===== config.mk =====
export PLATFORM = ihp-sg13g2
export DESIGN_NAME = poly_eval_pipe_flat
export DESIGN_NICKNAME = d
export VERILOG_FILES = /design/src/rtl/poly_eval_if.sv /design/src/rtl/poly_eval_pipe.sv /design/src/flat_wrapper.sv
export SDC_FILE = /design/constraint.sdc
export NUM_CORES = 1
export LEC_CHECK = 0
export BUFFER_PORTS_ARGS = -buffer_cell sg13g2_buf_2
export CAP_MARGIN = 30
export CORE_MARGIN = 18
export CORE_UTILIZATION = 50
export CTS_BUF_LIST = sg13g2_buf_16
export CTS_CLUSTER_SIZE = 6
export DETAILED_ROUTE_END_ITERATION = 12
export GPL_TIMING_DRIVEN = 0
export PLACE_DENSITY = 0.67
export SETUP_SLACK_MARGIN = 0.02
export SYNTH_ARGS = -nofsm -noshare
export SYNTH_HDL_FRONTEND = slang
export SYNTH_SLANG_ARGS = --single-unit

===== constraint.sdc =====
create_clock -name clk -period 4.7 [get_ports clk]
set_clock_uncertainty 0.1 [all_clocks]
set_input_delay 0.94 -clock clk [delete_from_list [all_inputs] [get_ports clk]]
set_output_delay 0.94 -clock clk [all_outputs]
set_load 0.02 [all_outputs]

===== src/rtl/poly_eval_if.sv =====
// poly_eval_if: valid/ready sample stream into poly_eval_pipe and result stream out of it.
// The slave view belongs to the evaluator, the master view to the source/sink around it.
interface poly_eval_if #(
    parameter int IN_W  = 32'sd10,
    parameter int OUT_W = 32'sd10
);
    logic             in_valid;
    logic             in_ready;
    logic [IN_W-1:0]  in_data;
    logic             out_valid;
    logic             out_ready;
    logic [OUT_W-1:0] out_data;
    logic             out_ovf;

    modport master (
        output in_valid, in_data, out_ready,
        input  in_ready, out_valid, out_data, out_ovf
    );

    modport slave (
        input  in_valid, in_data, out_ready,
        output in_ready, out_valid, out_data, out_ovf
    );
endinterface


===== src/rtl/poly_eval_pipe.sv =====
// poly_eval_pipe: f(x) = C3*x^3 + C2*x^2 + C1*x + C0 by Horner's rule, three multiply-add stages
// plus an output-format stage. Define POLY_SAT_EN to saturate overflowed samples instead of zeroing them.
module poly_eval_pipe #(
    parameter int        IN_W   = 32'sd10,
    parameter int        IN_F   = 32'sd7,
    parameter int        OUT_W  = 32'sd10,
    parameter int        OUT_F  = 32'sd6,
    parameter int        COEF_W = 32'sd12,
    parameter int        COEF_F = 32'sd9,
    parameter int        ACC_W  = 32'sd16,
    parameter int        ACC_F  = 32'sd10,
    parameter int signed C3     = 32'sd435,
    parameter int signed C2     = 32'sd0,
    parameter int signed C1     = 32'sd0,
    parameter int signed C0     = 32'sd512
) (
    input  logic       clk,
    input  logic       reset_n,
    poly_eval_if.slave stream
);
    // Wide enough for any stage product plus the added constant without loss.
    localparam int FW  = ACC_W + IN_W + COEF_W + 2;
    localparam int SH1 = COEF_F + IN_F - ACC_F;
    localparam int SHC = ACC_F - COEF_F;
    localparam int SHY = ACC_F - OUT_F;

    typedef logic signed [FW-1:0] wide_t;

    localparam wide_t ACC_HI = wide_t'((64'sd1 <<< (ACC_W - 1)) - 64'sd1);
    localparam wide_t ACC_LO = -ACC_HI - wide_t'(64'sd1);
    localparam wide_t OUT_HI = wide_t'((64'sd1 <<< (OUT_W - 1)) - 64'sd1);
    localparam wide_t OUT_LO = -OUT_HI - wide_t'(64'sd1);

    localparam logic signed [COEF_W-1:0] K3 = COEF_W'(C3);
    localparam logic signed [COEF_W-1:0] K2 = COEF_W'(C2);
    localparam logic signed [COEF_W-1:0] K1 = COEF_W'(C1);
    localparam logic signed [COEF_W-1:0] K0 = COEF_W'(C0);

    localparam wide_t C2_ACC = wide_t'(K2) <<< SHC;
    localparam wide_t C1_ACC = wide_t'(K1) <<< SHC;
    localparam wide_t C0_ACC = wide_t'(K0) <<< SHC;

    localparam logic [OUT_W-1:0] OUT_POS = {1'b0, {(OUT_W - 1){1'b1}}};
    localparam logic [OUT_W-1:0] OUT_NEG = {1'b1, {(OUT_W - 1){1'b0}}};

`ifdef POLY_SAT_EN
    localparam bit SAT_EN = 1'b1;
`else
    localparam bit SAT_EN = 1'b0;
`endif

    function automatic logic outside(input wide_t v, input wide_t lo, input wide_t hi);
        return (v < lo) || (v > hi);
    endfunction

    function automatic wide_t widen_acc(input logic [ACC_W-1:0] a);
        return wide_t'($signed(a));
    endfunction

    logic             v1_r, v2_r, v3_r, out_valid_r;
    logic [ACC_W-1:0] a1_r, a2_r, a3_r;
    logic [IN_W-1:0]  x1_r, x2_r;
    logic             o1_r, o2_r, o3_r, out_ovf_r;
    logic             n1_r, n2_r, n3_r;
    logic [OUT_W-1:0] out_data_r;

    logic             advance_s;
    wide_t            f1_s, f2_s, f3_s, fy_s;
    logic             ov1_s, ov2_s, ov3_s, ovy_s;
    logic             ovf_y_s, neg_y_s;
    logic [OUT_W-1:0] y_s;

    assign advance_s        = ~out_valid_r | stream.out_ready;
    assign stream.in_ready  = advance_s;
    assign stream.out_valid = out_valid_r;
    assign stream.out_data  = out_data_r;
    assign stream.out_ovf   = out_ovf_r;

    // Full-precision stage arithmetic, range checks and output formatting.
    always_comb begin
        f1_s    = ((wide_t'(K3) * wide_t'($signed(stream.in_data))) >>> SH1) + C2_ACC;
        f2_s    = ((widen_acc(a1_r) * wide_t'($signed(x1_r))) >>> IN_F) + C1_ACC;
        f3_s    = ((widen_acc(a2_r) * wide_t'($signed(x2_r))) >>> IN_F) + C0_ACC;
        fy_s    = widen_acc(a3_r) >>> SHY;
        ov1_s   = outside(f1_s, ACC_LO, ACC_HI);
        ov2_s   = outside(f2_s, ACC_LO, ACC_HI);
        ov3_s   = outside(f3_s, ACC_LO, ACC_HI);
        ovy_s   = outside(fy_s, OUT_LO, OUT_HI);
        ovf_y_s = o3_r | ovy_s;
        // Saturation direction follows the first stage that went out of range.
        neg_y_s = o3_r ? n3_r : fy_s[FW-1];
        if (ovf_y_s) begin
            y_s = SAT_EN ? (neg_y_s ? OUT_NEG : OUT_POS) : {OUT_W{1'b0}};
        end else begin
            y_s = fy_s[OUT_W-1:0];
        end
    end

    // Pipeline registers: all stages shift together on advance and hold otherwise.
    always_ff @(posedge clk) begin
        if (!reset_n) begin
            v1_r        <= 1'b0;
            v2_r        <= 1'b0;
            v3_r        <= 1'b0;
            out_valid_r <= 1'b0;
            a1_r        <= {ACC_W{1'b0}};
            a2_r        <= {ACC_W{1'b0}};
            a3_r        <= {ACC_W{1'b0}};
            x1_r        <= {IN_W{1'b0}};
            x2_r        <= {IN_W{1'b0}};
            o1_r        <= 1'b0;
            o2_r        <= 1'b0;
            o3_r        <= 1'b0;
            n1_r        <= 1'b0;
            n2_r        <= 1'b0;
            n3_r        <= 1'b0;
            out_ovf_r   <= 1'b0;
            out_data_r  <= {OUT_W{1'b0}};
        end else if (advance_s) begin
            v1_r        <= stream.in_valid;
            a1_r        <= f1_s[ACC_W-1:0];
            x1_r        <= stream.in_data;
            o1_r        <= ov1_s;
            n1_r        <= f1_s[FW-1];

            v2_r        <= v1_r;
            a2_r        <= f2_s[ACC_W-1:0];
            x2_r        <= x1_r;
            o2_r        <= o1_r | ov2_s;
            n2_r        <= o1_r ? n1_r : f2_s[FW-1];

            v3_r        <= v2_r;
            a3_r        <= f3_s[ACC_W-1:0];
            o3_r        <= o2_r | ov3_s;
            n3_r        <= o2_r ? n2_r : f3_s[FW-1];

            out_valid_r <= v3_r;
            out_data_r  <= y_s;
            out_ovf_r   <= ovf_y_s;
        end
    end
endmodule

===== src/flat_wrapper.sv =====
// flat-port wrapper written by rule: the top's interface ports become plain ports
module poly_eval_pipe_flat 
#(
    parameter int        IN_W   = 32'sd10,
    parameter int        IN_F   = 32'sd7,
    parameter int        OUT_W  = 32'sd10,
    parameter int        OUT_F  = 32'sd6,
    parameter int        COEF_W = 32'sd12,
    parameter int        COEF_F = 32'sd9,
    parameter int        ACC_W  = 32'sd16,
    parameter int        ACC_F  = 32'sd10,
    parameter int signed C3     = 32'sd435,
    parameter int signed C2     = 32'sd0,
    parameter int signed C1     = 32'sd0,
    parameter int signed C0     = 32'sd512
)
  (clk, reset_n, stream_in_valid, stream_in_data, stream_out_ready, stream_in_ready, stream_out_valid, stream_out_data, stream_out_ovf);
  poly_eval_if #(.IN_W(IN_W), .OUT_W(OUT_W)) stream_i ();
  input  logic clk;
  input  logic reset_n;
  input wire logic [$bits(stream_i.in_valid)-1:0] stream_in_valid;
  input wire logic [$bits(stream_i.in_data)-1:0] stream_in_data;
  input wire logic [$bits(stream_i.out_ready)-1:0] stream_out_ready;
  output wire logic [$bits(stream_i.in_ready)-1:0] stream_in_ready;
  output wire logic [$bits(stream_i.out_valid)-1:0] stream_out_valid;
  output wire logic [$bits(stream_i.out_data)-1:0] stream_out_data;
  output wire logic [$bits(stream_i.out_ovf)-1:0] stream_out_ovf;
  assign stream_i.in_valid = stream_in_valid;
  assign stream_i.in_data = stream_in_data;
  assign stream_i.out_ready = stream_out_ready;
  assign stream_in_ready = stream_i.in_ready;
  assign stream_out_valid = stream_i.out_valid;
  assign stream_out_data = stream_i.out_data;
  assign stream_out_ovf = stream_i.out_ovf;
  poly_eval_pipe #(.IN_W(IN_W), .IN_F(IN_F), .OUT_W(OUT_W), .OUT_F(OUT_F), .COEF_W(COEF_W), .COEF_F(COEF_F), .ACC_W(ACC_W), .ACC_F(ACC_F), .C3(C3), .C2(C2), .C1(C1), .C0(C0)) u_core (.clk(clk), .reset_n(reset_n), .stream(stream_i));
endmodule

# After elaboration in Yosys (flattened, before gate mapping)
# Cells that the tools add are included.
# word_totals
register_bits,84
latchBits,0
mem_bits_rw,0
mem_bits_ro,0
input_bits,14
output_inout_bits,13
elab_cells,36
memories,0
# op_classes
addsub,1
mul,3
div,0
order_cmp,8
eq_ne,0
n_shift,0
n_mux,1
n_bitwise,5
n_reduce_logical,4
# ops
operator,n
$gt A40 B16 Y1 const B,1
$lt A40 B16 Y1 const B,1
$mul A16 B10 Y26,1
$mul A14 B10 Y24,1
$add A19 B12 Y20 const B,1
$mul A10 B10 Y20 const A,1
$gt A17 B16 Y1 const B,1
$lt A17 B16 Y1 const B,1
$gt A14 B16 Y1 const B,1
$lt A14 B16 Y1 const B,1
$gt A12 B10 Y1 const B,1
$lt A12 B10 Y1 const B,1
$mux W10,1
$logic_or A1 B1 Y1,4
$or A1 B1 Y1,4
$not A1 Y1,1

# Depth between registers and ports, before layout
# Gate-level depths: netlist (run 1).
# logic_depth
ltp_word,5
ltp_mapped,31
mapped_depth_nobuf,23

# Worst setup path after synthesis (run 1)
# No wires, ideal clock.
# synth_timing
path_kind,register to register
from,register u_core.a1_r[1]
to,register u_core.a2_r[14]
setup_time_ps,138
t_arrival_ps,3332
slack_ps,1130
stages_incl_launch_ff,28
synth_period_minus_slack_ps,3570
path_cell_list,dfrbpq_1 > buf_4 > nand2_1 > xor2_1 > xnor2_1 > mux2_1 > nor4_1 > a21o_1 > nand4_1 > and3_1 > a21oi_1 > a21oi_1 > a221oi_1 > or3_1 > buf_2 > nand3_1 > a21oi_1 > a221oi_1 > nor3_1 > o21ai_1 > buf_2 > a21o_1 > nand2b_1 > a221oi_1 > buf_2 > nand3b_1 > and2_1 > a221oi_1
# synth_via
elab_chain_cells,1
# synth_rtl
element,line,source
"start, declared",poly_eval_pipe.sv:61,"logic [ACC_W-1:0] a1_r, a2_r, a3_r;"
"start signal, assigned",poly_eval_pipe.sv:106,a1_r <= {ACC_W{1'b0}};
"start signal, assigned",poly_eval_pipe.sv:121,a1_r <= f1_s[ACC_W-1:0];
$mul A14 B10 Y24,poly_eval_pipe.sv:82,f2_s = ((widen_acc(a1_r) * wide_t'($signed(x1_r))) >>> IN_F) + C1_ACC;
"end signal, assigned",poly_eval_pipe.sv:107,a2_r <= {ACC_W{1'b0}};
"end signal, assigned",poly_eval_pipe.sv:127,a2_r <= f2_s[ACC_W-1:0];
"end, declared",poly_eval_pipe.sv:61,
# No other way between the ends.
# A chain may end at the register's enable or synchronous reset.

# Final worst setup path (run 1)
# layout_timing
from,register u_core.a2_r[5]
to,register u_core.o3_r
# layout_via
elab_chain_cells,5
word_cells_on_any_way,6
# layout_rtl
element,line,source
$mul A16 B10 Y26 *,poly_eval_pipe.sv:83,f3_s = ((widen_acc(a2_r) * wide_t'($signed(x2_r))) >>> IN_F) + C0_ACC;
$add A19 B12 Y20 *,poly_eval_pipe.sv:83,
$lt A40 B16 Y1 / $gt A40 B16 Y1 (equally long branches),poly_eval_pipe.sv:53,return (v < lo) || (v > hi);
$logic_or A1 B1 Y1 *,poly_eval_pipe.sv:53,
$or A1 B1 Y1 *,poly_eval_pipe.sv:134,o3_r <= o2_r | ov3_s;
"end signal, assigned",poly_eval_pipe.sv:134,
"end, declared",poly_eval_pipe.sv:63,"logic o1_r, o2_r, o3_r, out_ovf_r;"
# Mark *: on every way between the ends. The rest lies on a longest branch, timed or not.

==> results of run 1 <==
-- sequential cells by signal, summed over array words and instances (netlist names) --
register	count
u_core.stream.out_ovf	1
u_core.o2_r	1
u_core.stream.out_data	10
u_core.v3_r	1
u_core.o3_r	1
u_core.stream.out_valid	1
u_core.v1_r	1
u_core.a1_r	13
u_core.a3_r	12
u_core.v2_r	1
u_core.x2_r	10
u_core.x1_r	9
u_core.a2_r	16
-- cells by family (layout without fill, tap and decap cells) --
kind of cell           count (synthesis)  after routing  synth area share
other                                  1             77          0.000219
multiplexers                           8              8           0.00449
buffers and inverters                359            609            0.0969
AO/OA/AOI/OAI                        668            668             0.200
XOR/XNOR                             578            578             0.253
AND/OR/NAND/NOR                     1340           1340             0.332
flip-flops                            77             77             0.114
-- path summary, 6_finish.rpt --
check,to,cells past startpoint
worst max-delay path,u_core.o3_r$_SDFFE_PN0P_,32
worst max register to register,u_core.o3_r$_SDFFE_PN0P_,32
worst min register to register,u_core.o2_r$_SDFFE_PN0P_,1
worst min-delay path,u_core.o2_r$_SDFFE_PN0P_,1
-- cells in the mapped netlist (all sizes together), types with 14 or more instances --
cell type  number
nand2         553
xnor2         434
o21ai         282
nor2          276
buf           274
a21oi         217
xor2          144
and2           90
inv            85
nand2b         80
a22oi          77
dfrbpq         77
or2            75
nand3          66
nor3           57
a21o           56
nand4          47
a221oi         36
nor2b          34
and3           15
nor4           15
nand3b         14
-- critical path: cells and delay by family, from the launching register on --
| kind | cells | cell delay (ns) |
|---|---|---|
| AND/OR/NAND/NOR | 7 | 0.96 |
| flip-flops | 1 | 0.19 |
| AO/OA/AOI/OAI | 13 | 1.64 |
| XOR/XNOR | 3 | 0.38 |
| buffers and inverters | 9 | 0.99 |
-- power by group --
part	internal (mW)	switching, mW
logic	1.42	2.00
clock network	0.523	0.230
registers	1.08	0.0478
-- layout make-up --
cell class | instances | area (um2)
clock inverters | 3 | 16.3
inverters | 85 | 463
repair buffers | 232 | 2030
flip-flops and latches | 77 | 3780
clock buffers | 17 | 771
tie cells | 77 | 559
fillers | 3925 | 28300
multi-input cells | 2594 | 26300
plain buffers | 272 | 2840
-- stage by stage --
step	utilization	total power, mW
floorplan	-	3.57
global placement	0.520	4.19
detailed placement	0.538	4.36
CTS	0.551	5.13
global route	0.565	5.64
finish	0.565	5.31
-- layer usage --
metal | part of all wire | wire, um | GRT usage | vias up
Metal1 | - | - | - | 10572
Metal2 | 0.50 | 41600 | 0.307 | 9724
Metal3 | 0.43 | 35600 | 0.190 | 895
Metal4 | 0.071 | 5930 | 0.00553 | 15
Metal5 | 0.0013 | 107 | 0 | -
-- cells in the final DEF (no fill, tap or decap), types with 2 or more instances in the layout --
master	count
or4_1	2
nor3_1	54
nand2_2	11
nor2_2	4
and3_1	15
nor2_1	272
and4_1	3
xnor2_1	434
dfrbpq_2	3
nor2b_1	33
nand4_1	47
nor4_1	11
buf_1	333
nand3_1	66
nand3b_1	14
buf_4	37
and2_1	89
a21oi_1	210
nor3_2	3
or3_1	12
nand2_1	542
tiehi	77
inv_1	88
buf_16	22
xor2_1	144
or2_1	75
dfrbpq_1	74
a221oi_1	36
nand2b_1	79
mux2_1	6
a22oi_1	77
a21oi_2	7
mux2_2	2
o21ai_1	282
buf_8	36
a21o_1	56
buf_2	93
nor4_2	4
-- repair_timing --
| item | 4_1_cts | 5_1_grt |
|---|---|---|
| setup buffers | 7 | 52 |
| pin swaps | 10 | 60 |
| setup endpoints to repair | 5 | 11 |
| gates resized for setup | 13 | 99 |
==> run summary, run 1 <==
Status = finished with violations
Failing checks = max-fanout violations
Post-DP Area = 0.0350 mm2
Setup violations, final = 0
Fmax = 226 MHz
Placed Instances = 3280
Hold Buf Count CTS = 0
Pre-CTS setup slack = -0.478 ns
Cell Area, Synth = 0.0332 mm2
Num CTS Buffers = 17
Tap cell count = 0
Clock Pin Slew Worst Setup and Hold Paths = 0.02 ns
Mean area per synthesized cell = 10.9 um2
Global route overflow = 0
Root buffer cell = buf_16
Pin count of the biggest net entering global routing = 17
Critical Path AT = 4.38 ns
First drt pass iteration count = 5
Crit path launch type = flop
Pins over their fanout limit = 1
Area delta synth->final = 10.7%
Antenna cells = 0
Final instance area = 0.0367 mm2
Initial core utilization = 0.510
Core Region = 0.0650 mm2
Full die area = 0.0861 mm2
Die X = 294 um
Leak = 1930 nW
Slowest stage delay, CP = 0.22 ns
Placed wire-length estimate = 69.1 mm
Row count = 67
First-pass GRT wire length = 127 mm
H-tree levels = 4
Clock buffer depth = 2
Sink Count = 77
Vias = 21206
Hold Fails Final Rpt = 0
Routed vias/inst = 6.32
Max FO, Critical Path = 8
Final Critical Period = 4.43 ns
Routed wire per std cell = 24.8 um
Number of DRC markers in iteration 0 = 1461
GPL Wtd Cong = 0.482
Synth top area share = 0.190
Slew margin rel. = 0.865
Pwr Density = 145 mW/mm2
Reg2reg setup slack = 0.27 ns
Top FF cell, synth = dfrbpq_1
Yosys Warn Count = 1
Crit path from = u_core.a2_r[5]$_SDFFE_PN0P_
Crit share post-route = 0.942
Seq cells post-synth = 77
Hold Path Class = flop to flop
Slew at the pin with the worst max-slew slack = 0.337 ns
PnR worst setup slack = 0.272 ns
Area leader, netlist = xnor2_1
Final ANT Viol Nets = 0
Initial antenna violation count = 0
Critical Path End Type = flop
IO Port Bufs = 16
Final WL = 83.2 mm
Synth unique cells = 39
RSZ-0062 raised after global routing = true
DIE HEIGHT = 294 um
DR DRC count = 0
Layout cell share with drive strength beyond 1 = 0.0673
Global Route Usage Sum = 0.123
Worst-skew pair later-pin latency = 0.22 ns
Max Slew Vio Count = 0
Main area contributors after synthesis = xnor2_1, nand2_1, dfrbpq_1, o21ai_1, xor2_1
Post-synthesis cell count = 3031
Max_cap viols = 0
Hold Crit Start = u_core.o2_r$_SDFFE_PN0P_
WP data required = 4.65 ns
CTS tree = done
Worst vdd ir = 9.57 mV
IO Pins = 27
Vias in the first global route = 19445
Sequential fraction of the synthesis area = 0.114
Setup Crit Path Kind = flop to flop
Crit-path slowest cell = or4_1
Fin cells = 3357
Nets@finish = 3370
Reg2reg start = u_core.a2_r[5]$_SDFFE_PN0P_
Hold Slack = 0.182 ns
TNS Setup = 0 ns
Power figures use the tool's default switching activity.
==> run 2, diff against run 1 <==
--- a/config.mk
+++ b/config.mk
@@ -13,7 +13,7 @@
 export CTS_CLUSTER_SIZE = 6
 export DETAILED_ROUTE_END_ITERATION = 12
 export GPL_TIMING_DRIVEN = 0
-export PLACE_DENSITY = 0.67
+export PLACE_DENSITY = 0.69
 export SETUP_SLACK_MARGIN = 0.02
 export SYNTH_ARGS = -nofsm -noshare
 export SYNTH_HDL_FRONTEND = slang
==> constraint.sdc (replaced) <==
create_clock -name clk -period 3.7 [get_ports clk]
set_clock_uncertainty 0.1 [all_clocks]
set_input_delay 0.74 -clock clk [delete_from_list [all_inputs] [get_ports clk]]
set_output_delay 0.74 -clock clk [all_outputs]
set_load 0.02 [all_outputs]
==> run 2 against run 1 <==
The run ends with max-fanout violations, negative setup slack unresolved; register-to-register slack worse by 1.1 ns; via count increased by 9.7%; sequential power rose by 29%; first-iteration DRC count increased by 37%; fmax decreased by 3.1%; critical path depth is 13 higher; highest routed layer unchanged.
==> run summary, run 2 (same netlist as run 1, synthesis figures left out) <==
IO Pins = 27 (unchanged)
Final Critical Period = 4.57 ns (+0.141 ns)
Critical Path End Type = flop
Hold Fails Final Rpt = 0 (unchanged)
Routed wire per std cell = 25.3 um (+1.9%)
Fin cells = 3638 (+8.4%)
Global route overflow = 0 (unchanged)
Regs by FF count = u_core.a2_r (16), u_core.a1_r (13), u_core.a3_r (12)
Reg2reg setup slack = -0.87 ns (-1.14 ns)
Routed vias/inst = 6.39 (+1.2%)
Slowest stage delay, CP = 0.19 ns (-0.03 ns)
Worst-skew pair later-pin latency = 0.21 ns (about the same)
Clock Pin Slew Worst Setup and Hold Paths = 0.02 ns (about the same)
GPL Wtd Cong = 0.485 (+0.73%)
Commonest non-fill, non-tap cell in the layout = buf_1
Max reg flops = 16 (unchanged)
Switching power share of the total = 0.423 (-0.00610)
Initial core utilization = 0.510 (unchanged)
Root buffer cell = buf_16
H-tree levels = 4 (unchanged)
Crit path launch type = flop
RSZ-0062 raised after global routing = true
Wl on Metal2 = 45.0 mm (+8.3%)
Nets@finish = 3651 (+8.3%)
Hold Buf Count CTS = 0 (unchanged)
Leak = 1780 nW (-7.4%)
Sequential power share = 0.185 (-0.027)
Setup violations, final = 14 (+14)
CTS tree = done
P_int = 4.56 mW (+51%)
Max Slew Vio Count = 0 (unchanged)
Logic pwr share = 0.695 (+0.049)
Crit path top cell by count = buf_1
Max_cap viols = 0 (unchanged)
TNS Setup = -5.45 ns (-5.45 ns)
Initial antenna violation count = 0 (unchanged)
Final ANT Viol Nets = 0 (unchanged)
Num CTS Buffers = 17 (unchanged)
Core Region = 0.0650 mm2 (unchanged)
Antenna cells = 0 (unchanged)
Clock buffer depth = 2 (unchanged)
Pre-CTS setup slack = -1.54 ns (-1.06 ns)
Switching Power = 3.35 mW (+47%)
Slew at the pin with the worst max-slew slack = 0.365 ns (+0.0275 ns)
Sink Count = 77 (unchanged)
Layout cell share with drive strength beyond 1 = 0.116 (+0.0484)
Max FO, Critical Path = 8 (unchanged)
Pwr Density = 194 mW/mm2 (+34%)
Slew margin rel. = 0.855 (-0.0110)
Placed wire-length estimate = 68.9 mm (-0.29%)
Failing checks = max-fanout violations, negative setup slack
Die X = 294 um (unchanged)
DIE HEIGHT = 294 um (unchanged)
Pins over their fanout limit = 1 (unchanged)
Vias in the first global route = 20783 (+6.9%)
PnR worst setup slack = -0.870 ns (-1.14 ns)
DR DRC count = 0 (unchanged)
Full die area = 0.0861 mm2 (unchanged)
First-pass GRT wire length = 136 mm (+7.6%)
Row count = 67 (unchanged)
Status = finished with violations
Crit-path slowest cell = dfrbpq_2
Fillers = 3557 (-9.4%)
Tap cell count = 0 (unchanged)
WL Metal4 = 9.94 mm (+67%)
Pin count of the biggest net entering global routing = 17 (unchanged)
Final WL = 91.9 mm (+10%)
Placed Instances = 3280 (unchanged)
Setup Crit Path Kind = flop to flop
Most flop-heavy register = u_core.a2_r
Global Route Usage Sum = 0.132 (+0.00902)
Fmax = 219 MHz (-3.1%)
WP data required = 3.68 ns (-0.97 ns)
Area delta synth->final = 22.9%
Vias = 23261 (+9.7%)
Number of DRC markers in iteration 0 = 2001 (+37%)
Hold Path Class = flop to flop
First drt pass iteration count = 5 (unchanged)
Clock Power Share = 0.120 (-0.022)
Commonest non-fill, non-tap cells in the layout = buf_1, nand2_1, xnor2_1, o21ai_1, nor2_1
Worst vdd ir = 5.60 mV (-41%)
Metal3 wire length = 36.8 mm (+3.4%)
Crit share post-route = 1.24 (+0.293)
IO Port Bufs = 16 (unchanged)
Critical Path AT = 4.55 ns (+0.17 ns)
[run 2: cell type report]
type	count	area (um2)	area share
Buffer	255	3160	0.0775
Inverter	85	477	0.0117
Clock buffer	17	771	0.0189
Sequential cell	77	3800	0.0932
Tie cell	77	559	0.0137
Multi-Input combinational cell	2594	26700	0.655
Timing Repair Buffer	530	5270	0.129
Clock inverter	3	16.3	0.000401
[run 2: path summary, 6_finish.rpt]
| path | from | end | cells after the start |
|---|---|---|---|
| setup / recovery | u_core.x2_r[3]$_SDFFE_PN0P_ | u_core.a3_r[6]$_SDFFE_PN0P_ | 45 |
| setup reg to reg | u_core.x2_r[3]$_SDFFE_PN0P_ | u_core.a3_r[6]$_SDFFE_PN0P_ | 45 |
| hold reg to reg | u_core.o2_r$_SDFFE_PN0P_ | u_core.o2_r$_SDFFE_PN0P_ | 1 |
| hold / removal | u_core.o2_r$_SDFFE_PN0P_ | u_core.o2_r$_SDFFE_PN0P_ | 1 |
[run 2: repair_timing]
action / in CTS / in global routing
pin swaps: 160 / 175
setup buffers: 247 / 135
setup endpoints to repair: 22 / 27
resized for setup: 254 / 180
gates cloned: 0 / 0
hold endpoints to repair: 0 / 0
[run 2: power groups by stage]
| stage | Sequential (mW) | Clock [mW] | Combinational [mW] |
|---|---|---|---|
| final | 1.46 | 0.950 | 5.50 |
| after global routing | 1.47 | 0.984 | 5.90 |
| after CTS | 1.44 | 0.953 | 4.94 |
| after detailed placement | 1.44 | 0 | 4.09 |
| after global placement | 1.43 | 0 | 3.88 |
| after floorplan | 1.42 | 0 | 3.11 |
[run 2: critical path, delay by kind of cell, from the launching register on]
kind | cells | cell delay (ns)
buffers and inverters | 30 | 2.31
AO/OA/AOI/OAI | 5 | 0.67
AND/OR/NAND/NOR | 6 | 0.61
XOR/XNOR | 4 | 0.54
flip-flops | 1 | 0.19
[run 2: layer usage]
layer | up-vias | part of all wire | track usage
Metal1 | 11159 | - | -
Metal2 | 10569 | 0.49 | 0.339
Metal3 | 1503 | 0.40 | 0.192
Metal4 | 30 | 0.11 | 0.0112
Metal5 | - | 0.0013 | 0
[run 2: stage by stage]
step                hold WS (ns)  cell area, um2   util  power, mW
floorplan                  0.156           33700      -       4.53
global placement           0.167           33800  0.520       5.31
detailed placement         0.168           35000  0.538       5.53
CTS                        0.177           38800  0.597       7.33
global route               0.183           40800  0.627       8.35
finish                     0.176           40800  0.627       7.91
==> run 3, diff against run 2 <==
--- a/config.mk
+++ b/config.mk
@@ -8,12 +8,12 @@
 export BUFFER_PORTS_ARGS = -buffer_cell sg13g2_buf_2
 export CAP_MARGIN = 30
 export CORE_MARGIN = 18
-export CORE_UTILIZATION = 50
+export CORE_UTILIZATION = 58
 export CTS_BUF_LIST = sg13g2_buf_16
 export CTS_CLUSTER_SIZE = 6
 export DETAILED_ROUTE_END_ITERATION = 12
 export GPL_TIMING_DRIVEN = 0
-export PLACE_DENSITY = 0.69
+export PLACE_DENSITY = 0.79
 export SETUP_SLACK_MARGIN = 0.02
 export SYNTH_ARGS = -nofsm -noshare
 export SYNTH_HDL_FRONTEND = slang
==> run 3 against run 2 <==
Final cell count down 1.6%; the flow still finishes with violations (max-fanout violations, negative setup slack); first-iteration DRC count is 32% higher; sequential power barely moved; fmax increased by 1.3%; count of clock-buffer cells in the layout stayed put; final area decreased by 1.4%; global-route usage rose by 1.9 points; total power decreased by 1.9%; largest power group unchanged; utilization rose by 8.0 points; register-to-register slack improved by 0.06 ns; hold slack better by 0.013 ns; highest routed layer unchanged; critical path depth fell by 10.
==> run summary, run 3 (same netlist as run 1, synthesis figures left out) <==
Full die area = 0.0757 mm2 (-12%)
Slew at the pin with the worst max-slew slack = 0.369 ns (+0.00432 ns)
Initial core utilization = 0.584 (+0.0738)
Failing checks = max-fanout violations, negative setup slack
Crit share post-route = 1.22 (-0.0162)
Routed wire per std cell = 26.1 um (+3.3%)
Worst-skew pair later-pin latency = 0.22 ns (about the same)
Fmax = 222 MHz (+1.3%)
Max FO, Critical Path = 7 (-1)
TNS Setup = -4.75 ns (+0.695 ns)
Global Route Usage Sum = 0.151 (+0.0190)
Sink Count = 77 (unchanged)
Regs by FF count = u_core.a2_r (16), u_core.a1_r (13), u_core.a3_r (12)
Vias in the first global route = 20691 (-0.44%)
Hold Slack = 0.189 ns (+0.0130 ns)
PnR worst setup slack = -0.810 ns (+0.0599 ns)
DR DRC count = 0 (unchanged)
Crit-path slowest cell = nor3_1
Area delta synth->final = 21.2%
First-pass GRT wire length = 138 mm (+1.2%)
WP data required = 3.66 ns (-0.02 ns)
Commonest non-fill, non-tap cell in the layout = nand2_1
Slowest stage delay, CP = 0.28 ns (+0.09 ns)
Pin count of the biggest net entering global routing = 17 (unchanged)
IO Pins = 27 (unchanged)
Layout cell share with drive strength beyond 1 = 0.115 (-0.000295)
Final instance area = 0.0402 mm2 (-1.4%)
Number of DRC markers in iteration 0 = 2650 (+32%)
Antenna cells = 0 (unchanged)
Max reg flops = 16 (unchanged)
H-tree levels = 4 (unchanged)
Clock buffer depth = 2 (unchanged)
Pins over their fanout limit = 1 (unchanged)
Crit path launch type = flop
Final WL = 93.4 mm (+1.6%)
Root buffer cell = buf_16
First drt pass iteration count = 6 (+1)
Max Slew Vio Count = 0 (unchanged)
CTS tree = done
GPL Wtd Cong = 0.497 (+2.4%)
Metal3 wire length = 34.6 mm (-5.9%)
Status = finished with violations
Placed wire-length estimate = 68.1 mm (-1.2%)
Critical Path End Type = flop
Hold Fails Final Rpt = 0 (unchanged)
Die X = 275 um (-6.3%)
Num CTS Buffers = 17 (unchanged)
Commonest non-fill, non-tap cells in the layout = nand2_1, buf_1, xnor2_1, o21ai_1, nor2_1
Slew margin rel. = 0.853 (-0.00172)
Setup violations, final = 14 (unchanged)
Final Critical Period = 4.51 ns (-0.0599 ns)
Core Region = 0.0568 mm2 (-13%)
Global route overflow = 0 (unchanged)
Crit path top cell by count = buf_2
Nets@finish = 3591 (-1.6%)
Vias = 23437 (+0.76%)
Most flop-heavy register = u_core.a2_r
IO Port Bufs = 16 (unchanged)
Hold Buf Count CTS = 0 (unchanged)
Tap cell count = 0 (unchanged)
Leak = 1330 nW (-26%)
Hold Path Class = flop to flop
Initial antenna violation count = 0 (unchanged)
Setup Crit Path Kind = flop to flop
Wl on Metal2 = 42.9 mm (-4.8%)
Pwr Density = 193 mW/mm2 (-0.49%)
DIE HEIGHT = 275 um (-6.3%)
Final ANT Viol Nets = 0 (unchanged)
Routed vias/inst = 6.55 (+2.4%)
Max_cap viols = 0 (unchanged)
Row count = 63 (-6.0%)
Crit path buf inv count = 13 (-57%)
Pre-CTS setup slack = -1.22 ns (+0.318 ns)
Power Total = 7.75 mW (-1.9%)
WL Metal4 = 15.5 mm (+56%)
Critical Path AT = 4.47 ns (-0.08 ns)
Worst vdd ir = 10.0 mV (+79%)
CP top delay family = simple AND/OR/NAND/NOR gates
Clock Pin Slew Worst Setup and Hold Paths = 0.02 ns (about the same)
RSZ-0062 raised after global routing = true
Post-DP Area = 0.0350 mm2 (unchanged)
## run 3: cell types whose count changed in the layout (fill, tap and decap cells not counted), sizes merged
cell  delta
buf     -60
## run 3: worst register-to-register path, delay by kind of cell, from the launching register on
family          cells  stage delay, ns
xor+xnor            2            0.28
compound gates     10            1.03
flops               1            0.18
simple gates       10            1.45
buf+inv            13            1.27
## run 3: final timing paths
check,startpoint,cells after the start,endpoint,slack [ns]
worst max register to register,u_core.a2_r[2]$_SDFFE_PN0P_,35,u_core.o3_r$_SDFFE_PN0P_,-0.81
worst max-delay path,u_core.a2_r[2]$_SDFFE_PN0P_,35,u_core.o3_r$_SDFFE_PN0P_,-0.81
worst min register to register,u_core.o2_r$_SDFFE_PN0P_,1,u_core.o2_r$_SDFFE_PN0P_,0.19
worst min-delay path,u_core.o2_r$_SDFFE_PN0P_,1,u_core.o2_r$_SDFFE_PN0P_,0.19
## run 3: report_power, final
part / internal [mW] / total (mW) / switching (mW)
clock: 0.664 / 0.954 / 0.289
combinational: 2.43 / 5.34 / 2.91
sequential: 1.38 / 1.46 / 0.0780
total: 4.47 / 7.75 / 3.28
## run 3: layout make-up
| cell class | instances | area [um2] |
|---|---|---|
| tie cells | 77 | 559 |
| plain buffers | 255 | 3020 |
| fillers | 2786 | 16600 |
| flip-flops and latches | 77 | 3800 |
| clock buffers | 17 | 771 |
| clock inverters | 3 | 16.3 |
| repair buffers | 470 | 4850 |
| inverters | 85 | 468 |
| multi-input cells | 2594 | 26700 |
## run 3: what timing repair did
item / 4_1_cts / 5_1_grt
setup buffers: 228 / 100
setup endpoints to repair: 21 / 22
resized for setup: 301 / 113
pin swaps: 191 / 163
## run 3: layer usage
layer	vias up	global-route usage	share of wire
Metal2	10339	0.393	0.46
Metal5	-	0.000450	0.0039
Metal4	67	0.0291	0.17
Metal3	1994	0.204	0.37
Metal1	11037	-	-
## run 3: metrics by stage
step / util / cells
after global routing: 0.707 / 3578
after CTS: 0.687 / 3511
after floorplan: - / 3107
final: 0.707 / 3578
after global placement: 0.596 / 3123
after detailed placement: 0.616 / 3280
